## config.mk

```make
export PLATFORM = ihp-sg13g2
export DESIGN_NAME = vga_sync_monitor
export DESIGN_NICKNAME = d
export VERILOG_FILES = /design/src/rtl/vga_sync_monitor.sv
export SDC_FILE = /design/constraint.sdc
export NUM_CORES = 1
export LEC_CHECK = 0
export ABC_AREA = 1
export ABC_CLOCK_PERIOD_IN_PS = 3450
export BUFFER_PORTS_ARGS = -buffer_cell sg13g2_buf_2
export CAP_MARGIN = 40
export CELL_PAD_IN_SITES_DETAIL_PLACEMENT = 0
export CELL_PAD_IN_SITES_GLOBAL_PLACEMENT = 1
export CORE_MARGIN = 18
export CORE_UTILIZATION = 45
export DETAILED_ROUTE_END_ITERATION = 7
export HOLD_SLACK_MARGIN = 0.1
export PLACE_DENSITY_LB_ADDON = 0.15
export REMOVE_ABC_BUFFERS = 1
export SYNTH_ARGS = -nofsm -noshare
export SYNTH_HDL_FRONTEND = slang
export SYNTH_SLANG_ARGS = --single-unit
```

## constraint.sdc

```tcl
create_clock -name clk -period 3.45 [get_ports clk]
set_clock_uncertainty 0.15 [all_clocks]
set_input_delay 0.8625 -clock clk [delete_from_list [all_inputs] [get_ports clk]]
set_output_delay 0.8625 -clock clk [all_outputs]
set_load 0.03 [all_outputs]
```

## src/rtl/vga_sync_monitor.sv

```systemverilog
// Receive-side VGA timing monitor: recovers active-pixel coordinates, measures
// line/frame periods, tracks lock and accumulates a per-frame colour checksum.
module vga_sync_monitor #(
  parameter int unsigned H_ACTIVE = 640,
  parameter int unsigned H_TOTAL  = 800,
  parameter int unsigned V_ACTIVE = 480,
  parameter int unsigned V_TOTAL  = 525
) (
  input  logic        clk,
  input  logic        rst,
  input  logic        pix_en,
  input  logic        hsync_n,
  input  logic        vsync_n,
  input  logic        blank_n,
  input  logic [23:0] pix_data,
  output logic        rx_valid,
  output logic [9:0]  rx_x,
  output logic [9:0]  rx_y,
  output logic [23:0] rx_data,
  output logic        locked,
  output logic        line_err,
  output logic        frame_err,
  output logic        frame_done,
  output logic [15:0] frame_sum,
  output logic [9:0]  h_meas,
  output logic [9:0]  v_meas
);

  localparam logic [9:0] HActive = 10'(H_ACTIVE);
  localparam logic [9:0] HTotal  = 10'(H_TOTAL);
  localparam logic [9:0] VActive = 10'(V_ACTIVE);
  localparam logic [9:0] VTotal  = 10'(V_TOTAL);
  localparam logic [9:0] CntMax  = 10'h3ff;

  typedef enum logic [1:0] {
    StSearch = 2'd0,
    StSync   = 2'd1,
    StLocked = 2'd2
  } state_e;

  state_e      r_state;
  state_e      w_state_d;
  logic        r_err_seen;
  logic        w_err_seen_d;

  logic        r_hs_prev;
  logic        r_vs_prev;
  logic        r_h_seen;
  logic        r_v_seen;
  logic [9:0]  r_h_cnt;
  logic [9:0]  r_x_cnt;
  logic [9:0]  r_v_cnt;
  logic [9:0]  r_act_lines;
  logic [15:0] r_acc;

  logic        w_hfall;
  logic        w_vfall;
  logic        w_active;
  logic        w_line_had_px;
  logic        w_line_chk;
  logic        w_line_bad;
  logic        w_line_err;
  logic        w_frame_chk;
  logic        w_frame_err;
  logic [9:0]  w_v_line;
  logic [9:0]  w_al_line;
  logic [9:0]  w_x_cur;
  logic [9:0]  w_y_cur;
  logic [15:0] w_pix_sum;

  assign w_hfall       = pix_en & ~hsync_n & r_hs_prev;
  assign w_vfall       = pix_en & ~vsync_n & r_vs_prev;
  assign w_active      = pix_en & blank_n;
  assign w_line_had_px = (r_x_cnt != 10'd0);
  assign w_line_chk    = w_hfall & r_h_seen;
  assign w_line_bad    = (r_h_cnt != HTotal) | (w_line_had_px & (r_x_cnt != HActive));
  assign w_line_err    = w_line_chk & w_line_bad & (r_state != StSearch);
  assign w_pix_sum     = {8'h00, pix_data[23:16]} + {8'h00, pix_data[15:8]}
                       + {8'h00, pix_data[7:0]};

  // Line closes before frame when hfall and vfall share a sample, so the frame
  // check sees the counts including the line that just finished.
  always_comb begin
    w_v_line  = r_v_cnt;
    w_al_line = r_act_lines;
    if (w_hfall && (r_v_cnt != CntMax)) begin
      w_v_line = r_v_cnt + 10'd1;
    end
    if (w_hfall && w_line_had_px && (r_act_lines != CntMax)) begin
      w_al_line = r_act_lines + 10'd1;
    end
  end

  assign w_frame_chk = w_vfall & r_v_seen;
  assign w_frame_err = w_frame_chk & ((w_v_line != VTotal) | (w_al_line != VActive));
  assign w_x_cur     = w_hfall ? 10'd0 : r_x_cnt;
  assign w_y_cur     = w_vfall ? 10'd0 : w_al_line;

  always_comb begin
    w_state_d    = r_state;
    w_err_seen_d = r_err_seen;
    unique case (r_state)
      StSearch: begin
        if (w_vfall) begin
          w_state_d    = StSync;
          w_err_seen_d = 1'b0;
        end
      end
      StSync: begin
        if (w_vfall) begin
          if (r_err_seen || w_line_err || w_frame_err) begin
            w_err_seen_d = 1'b0;
          end else begin
            w_state_d = StLocked;
          end
        end else if (w_line_err || w_frame_err) begin
          w_err_seen_d = 1'b1;
        end
      end
      StLocked: begin
        if (w_line_err || w_frame_err) begin
          w_state_d = StSearch;
        end
      end
      default: w_state_d = StSearch;
    endcase
  end

  always_ff @(posedge clk or negedge rst) begin
    if (!rst) begin
      r_state    <= StSearch;
      r_err_seen <= 1'b0;
      locked     <= 1'b0;
    end else begin
      r_state    <= w_state_d;
      r_err_seen <= w_err_seen_d;
      locked     <= (w_state_d == StLocked);
    end
  end

  always_ff @(posedge clk or negedge rst) begin
    if (!rst) begin
      r_hs_prev   <= 1'b1;
      r_vs_prev   <= 1'b1;
      r_h_seen    <= 1'b0;
      r_v_seen    <= 1'b0;
      r_h_cnt     <= '0;
      r_x_cnt     <= '0;
      r_v_cnt     <= '0;
      r_act_lines <= '0;
      r_acc       <= '0;
      rx_valid    <= 1'b0;
      rx_x        <= '0;
      rx_y        <= '0;
      rx_data     <= '0;
      line_err    <= 1'b0;
      frame_err   <= 1'b0;
      frame_done  <= 1'b0;
      frame_sum   <= '0;
      h_meas      <= '0;
      v_meas      <= '0;
    end else begin
      rx_valid    <= w_active;
      line_err    <= w_line_err;
      frame_err   <= w_frame_err;
      frame_done  <= w_frame_chk & (r_state != StSearch);
      r_v_cnt     <= w_vfall ? 10'd0 : w_v_line;
      r_act_lines <= w_y_cur;

      if (pix_en) begin
        r_hs_prev <= hsync_n;
        r_vs_prev <= vsync_n;
        if (w_hfall) begin
          r_h_cnt <= 10'd1;
        end else if (r_h_cnt != CntMax) begin
          r_h_cnt <= r_h_cnt + 10'd1;
        end
      end

      if (w_hfall) begin
        r_h_seen <= 1'b1;
      end
      if (w_vfall) begin
        r_v_seen <= 1'b1;
      end
      if (w_line_chk) begin
        h_meas <= r_h_cnt;
      end
      if (w_frame_chk) begin
        v_meas    <= w_v_line;
        frame_sum <= r_acc;
      end

      if (w_active) begin
        rx_x    <= w_x_cur;
        rx_y    <= w_y_cur;
        rx_data <= pix_data;
        r_x_cnt <= w_x_cur + 10'd1;
      end else if (w_hfall) begin
        r_x_cnt <= 10'd0;
      end

      // A pixel sampled on the vfall belongs to the new frame's checksum.
      if (w_vfall) begin
        r_acc <= w_active ? w_pix_sum : 16'd0;
      end else if (w_active) begin
        r_acc <= r_acc + w_pix_sum;
      end
    end
  end

endmodule

```

==> results of run 1 <==
-- synthesized netlist by cell type --
cell	instances	share of area
nor2_2	3	0.0026
a21oi_2	1	0.0011
inv_1	100	0.043
nand2b_1	16	0.011
dfrbpq_1	147	0.56
and2_1	7	0.0050
buf_2	1	0.00071
a21o_1	2	0.0020
nor2_1	105	0.060
and3_1	4	0.0040
a22oi_1	10	0.0085
nor3_2	2	0.0026
a21oi_1	66	0.047
nor3_1	13	0.0092
mux2_1	23	0.033
nand2_2	24	0.020
nand4_1	10	0.0085
nand3_1	19	0.014
xor2_1	13	0.015
buf_1	23	0.013
inv_2	3	0.0017
nor2b_1	4	0.0028
xnor2_1	34	0.039
nand2_1	90	0.051
nor4_1	5	0.0043
o21ai_1	52	0.037
-- routing by layer --
layer   vias to the layer above  wire, um  global-route usage
Metal5                        -         0                   0
Metal2                     2485     13500               0.200
Metal4                        0       448             0.00192
Metal1                     3039         -                   -
Metal3                       81      9870               0.119
-- kinds of logic (layout without fill, tap and decap cells) --
| logic type | after synthesis | in the layout | share of synthesized area |
|---|---|---|---|
| buf+inv | 127 | 338 | 0.0582 |
| compound gates | 131 | 131 | 0.0956 |
| xor+xnor | 47 | 47 | 0.0535 |
| mux | 23 | 23 | 0.0327 |
| flops | 147 | 147 | 0.565 |
| simple gates | 302 | 302 | 0.195 |
-- path summary, 6_finish.rpt --
kind,startpoint,end,slack [ps],depth (start not counted)
max,pix_data[10],r_acc[15],610,24
max in group asynchronous,rst,r_x_cnt[6],1770,4
min in group asynchronous,rst,r_x_cnt[1],730,2
min reg2reg,r_h_seen,r_h_seen,140,2
max reg2reg,r_v_cnt[1],locked,990,18
min,r_h_seen,r_h_seen,140,2
-- power by group through the flow --
| stage | Clock (uW) | Combinational, uW | Sequential (uW) |
|---|---|---|---|
| 2_1_floorplan | 0 | 539 | 3010 |
| 3_3_place_gp | 0 | 1020 | 2860 |
| 3_5_place_dp | 0 | 1040 | 2870 |
| 4_1_cts | 2010 | 1050 | 2850 |
| 5_1_grt | 2090 | 1150 | 2880 |
| 6_report | 1990 | 1040 | 2850 |
-- area by class of cell --
cell class	instances	area [um^2]
repair buffers	173	1460
clock inverters	13	70.8
fillers	1557	12300
clock buffers	49	1500
flip-flops and latches	147	7200
multi-input cells	503	4810
inverters	103	566
-- critical path: cells and delay by family --
kind	cells	cell delay (ps)
buffers and inverters	2	110
AOI/OAI and AO/OA	1	90
xor gates and xnor gates	2	360
and+or+nand+nor	19	1510
-- stage by stage --
stage,util,TNS (ps),hold WS [ps]
after floorplan,-,-4100,116
after global placement,0.502,0,128
after detailed placement,0.502,0,132
after CTS,0.559,0,141
after global routing,0.559,0,157
final,0.559,0,138
==> impl_summary.txt, run 1 <==
----------------------------------------------------
[CTS]
  Clock tree from TritonCTS ... done
  Number of CTS-inserted buffers ... 49
  CTS sink count ... 147
  Hold bufs inserted after CTS ... 0
  Clock network latency to the later pin of the worst-skew pair ... 370 ps
  Clock Path Buffers ... 3
  Number of H-tree levels ... 5
  CTS clk-pin slew, worst paths ... 30 ps
  Post-CTS Setup Bufs ... 0
  Root buffer selected by CTS ... buf_8
  Number of instances resized during post-cts repair ... 0

[Floorplanning]
  Effective utilization at floorplan ... 0.456
  Site Rows ... 44
  Core area ... 0.0279 mm^2
  Vertical die dimension ... 204 um
  Ports ... 115
  Horizontal die dimension ... 204 um
  Die footprint ... 0.0418 mm^2
  Tapcell Cnt ... 0

[Placement]
  Count of input and output buffers ... 114
  Cell area reported after detailed placement ... 0.0140 mm^2
  Final weighted congestion in routability-driven placement ... 0.537
  Setup slack at placement ... 241 ps
  DP Cell Count ... 926
  HPWL after DPL ... 18.3 mm

[STA]
  Setup repair after global routing missed its margin ... no
  Shortest period the worst path allows ... 2840 ps
  Number of max-slew violations in the final report ... 0
  F_max ... 353 MHz
  Slew at the pin closest to its max-slew limit ... 352 ps
  Number of max-fanout violations in the final report ... 1
  Final setup vio count ... 0
  Part of the cycle the worst path needs ... 0.822
  Slew margin rel. ... 0.860
  Slack of the critical path ... 614 ps
  Total count of hold-check failures in the final report ... 0

[Global route]
  Overall global routing resource usage ... 0.0779
  Vias in the first global route ... 5980
  Maximum number of pins on one net before global-route repair ... 17
  Wire length of the first global-routing pass ... 38.1 mm
  Antenna violations before repair ... 0
  Remaining global-route overflow ... 0

[Critical path]
  Worst path slowest cell ... nand4_1
  Startpoint class of the critical path ... primary input
  Most prevalent standard cell on the critical path ... nand2_2
  Worst Path Required ... 3550 ps
  Critical setup path kind ... in -> reg
  Cell-by-cell listing of the critical path ... buf_2, inv_2, nand2_2, nand3_1, nand2_1, nand2_1, a21oi_2, xor2_1, xnor2_1, nand2_2, nand2_2, nand2_2, nand2_2, nand2_2, nand2_2, nand2_2, nand2_2, nand2_2, nand2_2, nand2_2, nand3_1, nand4_1, nor3_1, nor3_2
  CP arrival ... 2930 ps
  Max FO, Critical Path ... 4
  Biggest cell delay along the critical path ... 250 ps
  Sort of element at the end of the critical path ... flop

[Run status]
  Result of the run ... complete, but fails checks
  Violations in the final reports ... max-fanout violations

[Routing]
  DRC violation total after the first TritonRoute iteration ... 235
  Ratio of routed vias to standard cells ... 5.67
  Via count ... 5605
  DRC violation count after routing ... 0
  Detailed-router iteration count before antenna repair ... 4
  Wirelength per Cell ... 24.1 um
  Overall routed net length ... 23.8 mm
  Antenna viol nets, final ... 0

[Final layout]
  Total inserted antenna cells ... 0
  Number of flip-flops under the largest register name ... 24
  Commonest non-fill, non-tap cell in the layout ... dfrbpq_1
  Most used cells in the layout excluding fill and tap cells ... 147 x dfrbpq_1, 114 x buf_2, 113 x inv_1
  Layout overhead on the synthesized area ... 22.4%
  Non-filler cells in the finished layout ... 988
  Final Instance Area ... 0.0156 mm^2
  Register with the highest flop count ... rx_data
  Count of nets after finishing ... 1007
  Largest registers ... rx_data: 24 flops, frame_sum: 16 flops, r_acc: 16 flops
  Fraction of final layout cells sized beyond drive strength 1 ... 0.198

[Synth]
  Combined area of all synthesized cells ... 0.0128 mm^2
  Synth cell types ... 26
  Number of standard cells after synthesis ... 777
  Number of warnings printed during yosys synthesis ... 1
  Mean instance size in the synthesized netlist ... 16.4 um^2
  Sequential element share of the synthesized area ... 0.565
  Flip-flop and latch count after synthesis ... 147

[Power and ir drop]
  Switch Pwr ... 1390 uW
  Fraction of power consumed by the clock network ... 0.339
  Power Total ... 5870 uW
  Cell internal power dissipation ... 4490 uW
  Pwr/cell area ... 376 mW/mm^2
  Fraction of power consumed by sequential logic ... 0.485
  Net Sw Frac ... 0.236
  Combinational Power Share ... 0.177
  Peak supply drop ... 6.26 mV
  P_leak ... 0.863 uW

[Flow run]
  Max cap viols ... 0

[Worst hold path]
  Path class of the lowest-slack min-delay path ... reg -> reg

----------------------------------------------------
No activity file was read; power rests on OpenSTA's default activity.
==> inputs of run 2 (changes only) <==
ABC_CLOCK_PERIOD_IN_PS = 2400   (was 3450)
CORE_UTILIZATION = 41   (was 45)
clock period = 2.4 ns   (was 3.45 ns; I/O delays follow)
==> impl_summary.txt, run 2 (synthesis gave the netlist of run 1 again) <==
----------------------------------------------------
[Run status]
  Result of the run ... complete, but fails checks
  Violations in the final reports ... max-fanout violations, negative setup slack

[Power and ir drop]
  Cell internal power dissipation ... 6610 uW (+47%)
  Peak supply drop ... 7.24 mV (+16%)
  Fraction of power consumed by sequential logic ... 0.473 (-0.012)
  P_leak ... 0.960 uW (+11%)
  Fraction of power consumed by the clock network ... 0.329 (-0.010)
  Power Total ... 8680 uW (+48%)
  Pwr/cell area ... 516 mW/mm^2 (+37%)
  Switch Pwr ... 2070 uW (+49%)
  Combinational Power Share ... 0.198 (+0.021)
  Net Sw Frac ... 0.238 (+0.00239)

[Critical path]
  FF-to-FF Start ... r_v_cnt[1]
  Cell depth of the worst flop-to-flop path ... 19 (+1)
  FF-to-FF setup slack ... 220 ps (-770 ps)
  Sort of element at the end of the critical path ... flop
  Startpoint class of the critical path ... primary input
  Worst Path Required ... 2490 ps (-1060 ps)
  End of the worst register-to-register path ... locked
  Critical setup path kind ... in -> reg
  CP arrival ... 2530 ps (-400 ps)
  Max FO, Critical Path ... 4 (unchanged)

[Final layout]
  Filler Cells Inserted ... 1735 (+11%)
  Register with the highest flop count ... rx_data
  Commonest non-fill, non-tap cell in the layout ... buf_1
  Number of flip-flops under the largest register name ... 24 (unchanged)
  Fraction of final layout cells sized beyond drive strength 1 ... 0.204 (+0.00588)
  Largest registers ... rx_data: 24 flops, frame_sum: 16 flops, r_acc: 16 flops
  Total inserted antenna cells ... 0 (unchanged)
  Most used cells in the layout excluding fill and tap cells ... 185 x buf_1, 144 x dfrbpq_1, 119 x buf_2
  Layout overhead on the synthesized area ... 32.0%
  Non-filler cells in the finished layout ... 1126 (+14%)
  Count of nets after finishing ... 1145 (+14%)

[Routing]
  DRC violation total after the first TritonRoute iteration ... 260 (+11%)
  Detailed-router iteration count before antenna repair ... 5 (+1)
  Ratio of routed vias to standard cells ... 5.48 (-3.4%)
  Antenna viol nets, final ... 0 (unchanged)
  Wirelength per Cell ... 22.5 um (-6.6%)
  Overall routed net length ... 25.3 mm (+6.4%)
  DRC violation count after routing ... 0 (unchanged)
  Via count ... 6168 (+10%)

[CTS]
  CTS clk-pin slew, worst paths ... 30 ps (about the same)
  CTS sink count ... 147 (unchanged)
  Clock tree from TritonCTS ... done
  Number of CTS-inserted buffers ... 49 (unchanged)
  Clock Path Buffers ... 3 (unchanged)
  Root buffer selected by CTS ... buf_8
  Hold bufs inserted after CTS ... 0 (unchanged)
  Clock network latency to the later pin of the worst-skew pair ... 370 ps (about the same)
  Number of H-tree levels ... 5 (unchanged)

[Worst hold path]
  Number of cells on the worst hold path ... 2 (unchanged)
  Path class of the lowest-slack min-delay path ... reg -> reg
  Worst Hold Endpoint ... rx_data[9]
  Start point of the worst min-delay path ... rx_data[9]

[Global route]
  Wire length of the first global-routing pass ... 39.5 mm (+3.8%)
  Maximum number of pins on one net before global-route repair ... 17 (unchanged)
  Overall global routing resource usage ... 0.0752 (-0.00269)
  Remaining global-route overflow ... 0 (unchanged)
  Vias in the first global route ... 6363 (+6.4%)
  Antenna violations before repair ... 0 (unchanged)

[Floorplanning]
  Ports ... 115 (unchanged)
  Site Rows ... 46 (+4.5%)
  Horizontal die dimension ... 212 um (+3.9%)
  Tapcell Cnt ... 0 (unchanged)
  Effective utilization at floorplan ... 0.417 (-0.0389)
  Die footprint ... 0.0451 mm^2 (+8.0%)
  Vertical die dimension ... 212 um (+3.9%)
  Core area ... 0.0305 mm^2 (+9.3%)

[STA]
  Total count of hold-check failures in the final report ... 0 (unchanged)
  F_max ... 410 MHz
  Slew margin rel. ... 0.899 (+0.0398)
  Slack of the critical path ... -37.7 ps (-652 ps)
  Part of the cycle the worst path needs ... 1.02
  Slew at the pin closest to its max-slew limit ... 253 ps (-99.7 ps)
  Shortest period the worst path allows ... 2440 ps
  Number of max-fanout violations in the final report ... 1 (unchanged)
  Number of max-slew violations in the final report ... 0 (unchanged)
  Setup repair after global routing missed its margin ... yes
  Final setup vio count ... 5 (+5)

[Flow run]
  Max cap viols ... 0 (unchanged)

[Placement]
  Final weighted congestion in routability-driven placement ... 0.531 (-1.1%)
  DP Cell Count ... 1046 (+13%)
  Count of input and output buffers ... 114 (unchanged)
  HPWL after DPL ... 19.3 mm (+5.5%)

----------------------------------------------------
-- run 2: worst max path at each step --
stage            startpoint        end  slack (ps)  cells after the start
3_5_place_dp    pix_data[1]  r_acc[15]        -350                     25
3_3_place_gp    pix_data[1]  r_acc[12]        -260                     25
6_report       pix_data[10]  r_acc[11]         -40                     27
5_1_grt         pix_data[1]  r_acc[11]        -200                     25
2_1_floorplan       vsync_n     locked       -1060                      9
4_1_cts         pix_data[1]  r_acc[15]          40                     25
-- run 2: what timing repair did --
| item | CTS | global route |
|---|---|---|
| setup buffers | 0 | 18 |
| gates resized for setup | 0 | 29 |
| setup endpoints to repair | 0 | 9 |
-- run 2: final cells by class --
class,instances,area (um^2),area share
repair buffers,311,2580,0.153
flip-flops and latches,147,7210,0.428
multi-input cells,503,4900,0.291
clock inverters,13,70.8,0.00420
inverters,103,570,0.0338
clock buffers,49,1500,0.0894
-- run 2: stage by stage --
stage	area (um^2)	util	setup slack (ps)	hold WS (ps)	TNS, ps
2_1_floorplan	12600	-	-1060	116	-35280
3_3_place_gp	14900	0.489	-261	127	-2120
3_5_place_dp	14900	0.489	-345	129	-2760
4_1_cts	16500	0.541	36.8	138	0
5_1_grt	16800	0.551	-197	158	-887
6_report	16800	0.551	-37.7	137	-96.2
-- run 2: worst max-delay path: stages --
cell	delay, ps
buf_8	60
inv_2	30
nand2_2	30
nand3_1	140
buf_1	110
nand2_2	40
nand2_2	70
a21oi_2	90
xor2_1	180
xnor2_1	150
nand2_2	80
nand2_2	40
nand2_2	40
nand2_2	40
nand2_2	50
nand2_2	40
nand2_2	50
nand2_2	40
nand2_2	50
nand2_2	40
nand2_2	60
nand3_1	60
buf_1	90
nand3_1	120
inv_1	100
nor2_2	60
nor3_2	80
-- run 2: per-layer routing --
layer	GRT usage	vias to the layer above	routed length (um)
Metal5	0	-	0
Metal4	0	0	443
Metal3	0.117	85	10600
Metal2	0.192	2773	14300
Metal1	-	3310	-
-- run 2: power groups by stage --
stage	Sequential, uW	Clock (uW)	Combinational [uW]
after floorplan	4330	0	775
after global placement	4110	0	1630
after detailed placement	4120	0	1660
after CTS	4100	2900	1670
after global routing	4140	3020	1900
final	4100	2860	1720
==> inputs of run 3 (changes only) <==
==> constraint.sdc (replaced) <==
create_clock -name clk -period 2.4 [get_ports clk]
set_clock_uncertainty 0.15 [all_clocks]
set_input_delay 0.48 -clock clk [delete_from_list [all_inputs] [get_ports clk]]
set_output_delay 0.48 -clock clk [all_outputs]
set_load 0.03 [all_outputs]
==> impl_summary.txt, run 3 (synthesis gave the netlist of run 1 again) <==
----------------------------------------------------
[Flow run]
  Max cap viols ... 0 (unchanged)

[Final layout]
  Number of flip-flops under the largest register name ... 24 (unchanged)
  Commonest non-fill, non-tap cell in the layout ... buf_1
  Layout overhead on the synthesized area ... 29.5%
  Largest registers ... rx_data: 24 flops, frame_sum: 16 flops, r_acc: 16 flops
  Most used cells in the layout excluding fill and tap cells ... 147 x buf_1, 143 x dfrbpq_1, 121 x buf_2
  Non-filler cells in the finished layout ... 1088 (-3.4%)
  Count of nets after finishing ... 1107 (-3.3%)
  Final Instance Area ... 0.0165 mm^2 (-1.9%)
  Fraction of final layout cells sized beyond drive strength 1 ... 0.210 (+0.00622)
  Total inserted antenna cells ... 0 (unchanged)
  Register with the highest flop count ... rx_data

[STA]
  Worst hold margin ... 137 ps (-0.579 ps)
  Slew at the pin closest to its max-slew limit ... 262 ps (+9.88 ps)
  Shortest period the worst path allows ... 2240 ps (-198 ps)
  Number of max-slew violations in the final report ... 0 (unchanged)
  Total count of hold-check failures in the final report ... 0 (unchanged)
  F_max ... 446 MHz (+8.8%)
  Number of max-fanout violations in the final report ... 1 (unchanged)
  Part of the cycle the worst path needs ... 0.933 (-0.0824)
  Setup repair after global routing missed its margin ... yes
  Slew margin rel. ... 0.895 (-0.00394)
  Final setup vio count ... 0 (-5)

[Placement]
  Cell area reported after detailed placement ... 0.0147 mm^2 (-1.6%)
  Final weighted congestion in routability-driven placement ... 0.522 (-1.6%)
  Count of input and output buffers ... 114 (unchanged)
  DP Cell Count ... 1013 (-3.2%)
  HPWL after DPL ... 18.9 mm (-2.3%)

[Critical path]
  Largest delay contributor family on the critical path ... simple AND/OR/NAND/NOR gates
  Crit. Startpoint ... pix_data[2]
  Sort of element at the end of the critical path ... flop
  Critical path buffers and inverters ... 3 (-2)
  FF-to-FF Start ... r_v_cnt[3]
  Most prevalent standard cell on the critical path ... nand2_2
  Worst path slowest cell ... nand3_1
  Worst Path Required ... 2490 ps (about the same)
  Biggest cell delay along the critical path ... 190 ps (about the same)
  CP arrival ... 2330 ps (-200 ps)
  Critical setup path kind ... in -> reg
  Max FO, Critical Path ... 4 (unchanged)
  Startpoint class of the critical path ... primary input

[Floorplanning]
  Horizontal die dimension ... 212 um (unchanged)
  Effective utilization at floorplan ... 0.417 (unchanged)
  Tapcell Cnt ... 0 (unchanged)
  Die footprint ... 0.0451 mm^2 (unchanged)
  Core area ... 0.0305 mm^2 (unchanged)
  Ports ... 115 (unchanged)
  Vertical die dimension ... 212 um (unchanged)
  Site Rows ... 46 (unchanged)

[CTS]
  Clock Path Buffers ... 3 (unchanged)
  CTS sink count ... 147 (unchanged)
  Number of H-tree levels ... 5 (unchanged)
  Clock network latency to the later pin of the worst-skew pair ... 370 ps (about the same)
  CTS clk-pin slew, worst paths ... 30 ps (about the same)
  Number of CTS-inserted buffers ... 49 (unchanged)
  Clock tree from TritonCTS ... done
  Root buffer selected by CTS ... buf_8

[Routing]
  Overall routed net length ... 24.2 mm (-4.4%)
  Ratio of routed vias to standard cells ... 5.45 (-0.45%)
  DRC violation count after routing ... 0 (unchanged)
  DRC violation total after the first TritonRoute iteration ... 182 (-30%)
  Antenna viol nets, final ... 0 (unchanged)
  Wirelength per Cell ... 22.2 um (-1.1%)
  Via count ... 5933 (-3.8%)
  Detailed-router iteration count before antenna repair ... 4 (-1)

[Global route]
  Antenna violations before repair ... 0 (unchanged)
  Maximum number of pins on one net before global-route repair ... 17 (unchanged)
  Remaining global-route overflow ... 0 (unchanged)
  Overall global routing resource usage ... 0.0730 (-0.00216)
  Vias in the first global route ... 6192 (-2.7%)
  Wire length of the first global-routing pass ... 38.8 mm (-1.9%)

[Run status]
  Violations in the final reports ... max-fanout violations
  Result of the run ... complete, but fails checks

[Power and ir drop]
  Power Total ... 8660 uW (-0.31%)
  Pwr/cell area ... 524 mW/mm^2 (+1.6%)
  Peak supply drop ... 5.14 mV (-29%)
  P_leak ... 0.972 uW (+1.2%)

[Worst hold path]
  Start point of the worst min-delay path ... rx_data[20]
  Path class of the lowest-slack min-delay path ... reg -> reg

----------------------------------------------------
[run 3: cell count changes in the layout (fill, tap and decap cells not counted), sizes merged]
cell,before,now
buf,360,322
[run 3: area by class of cell]
cell class                 count  area, um^2
multi-input combinational    503        4890
sequential                   147        7210
clock buffer                  49        1500
clock inverter                13        70.8
timing repair buffer         273        2280
inverter                     103         568
fill                        1766       14000
[run 3: tightest hold or removal path: cells and delay by family (launching register included)]
| kind | cells | cell delay (ps) |
|---|---|---|
| AO/OA/AOI/OAI | 1 | 40 |
| flip-flops | 1 | 170 |
| AND/OR/NAND/NOR | 1 | 40 |
[run 3: stage by stage]
stage,TNS (ps),setup WS (ps),util
floorplan,-28180,-937,-
global placement,-1040,-158,0.481
detailed placement,-1330,-206,0.481
CTS,0,98.8,0.533
global route,-385,-84.1,0.541
finish,0,160,0.541
[run 3: final timing paths]
path / to / slack, ps / cells past startpoint
setup reg to reg: locked / 170 / 19
hold reg to reg: rx_data[20] / 140 / 2
hold / removal: rx_data[20] / 140 / 2
min in group asynchronous: frame_sum[0] / 330 / 2
max in group asynchronous: v_meas[5] / 1260 / 4
setup / recovery: r_acc[12] / 160 / 27
[run 3: repair_timing]
| action | 4_1_cts | 5_1_grt |
|---|---|---|
| hold buffers | 0 | 0 |
| endpoints found under the setup margin | 0 | 7 |
| resized for setup | 0 | 25 |
| setup buffers | 0 | 13 |
[run 3: power by group]
| part | switching (uW) | internal [uW] |
|---|---|---|
| combinational | 1010 | 693 |
| clock | 866 | 1990 |
| sequential | 181 | 3920 |
[run 3: metal layers]
metal	track usage	share of wire	wire, um	up-vias
Metal1	-	-	-	3237
Metal2	0.187	0.56	13700	2634
Metal3	0.113	0.42	10300	60
Metal4	0	0.0098	237	2
Metal5	0	0.00058	14	-
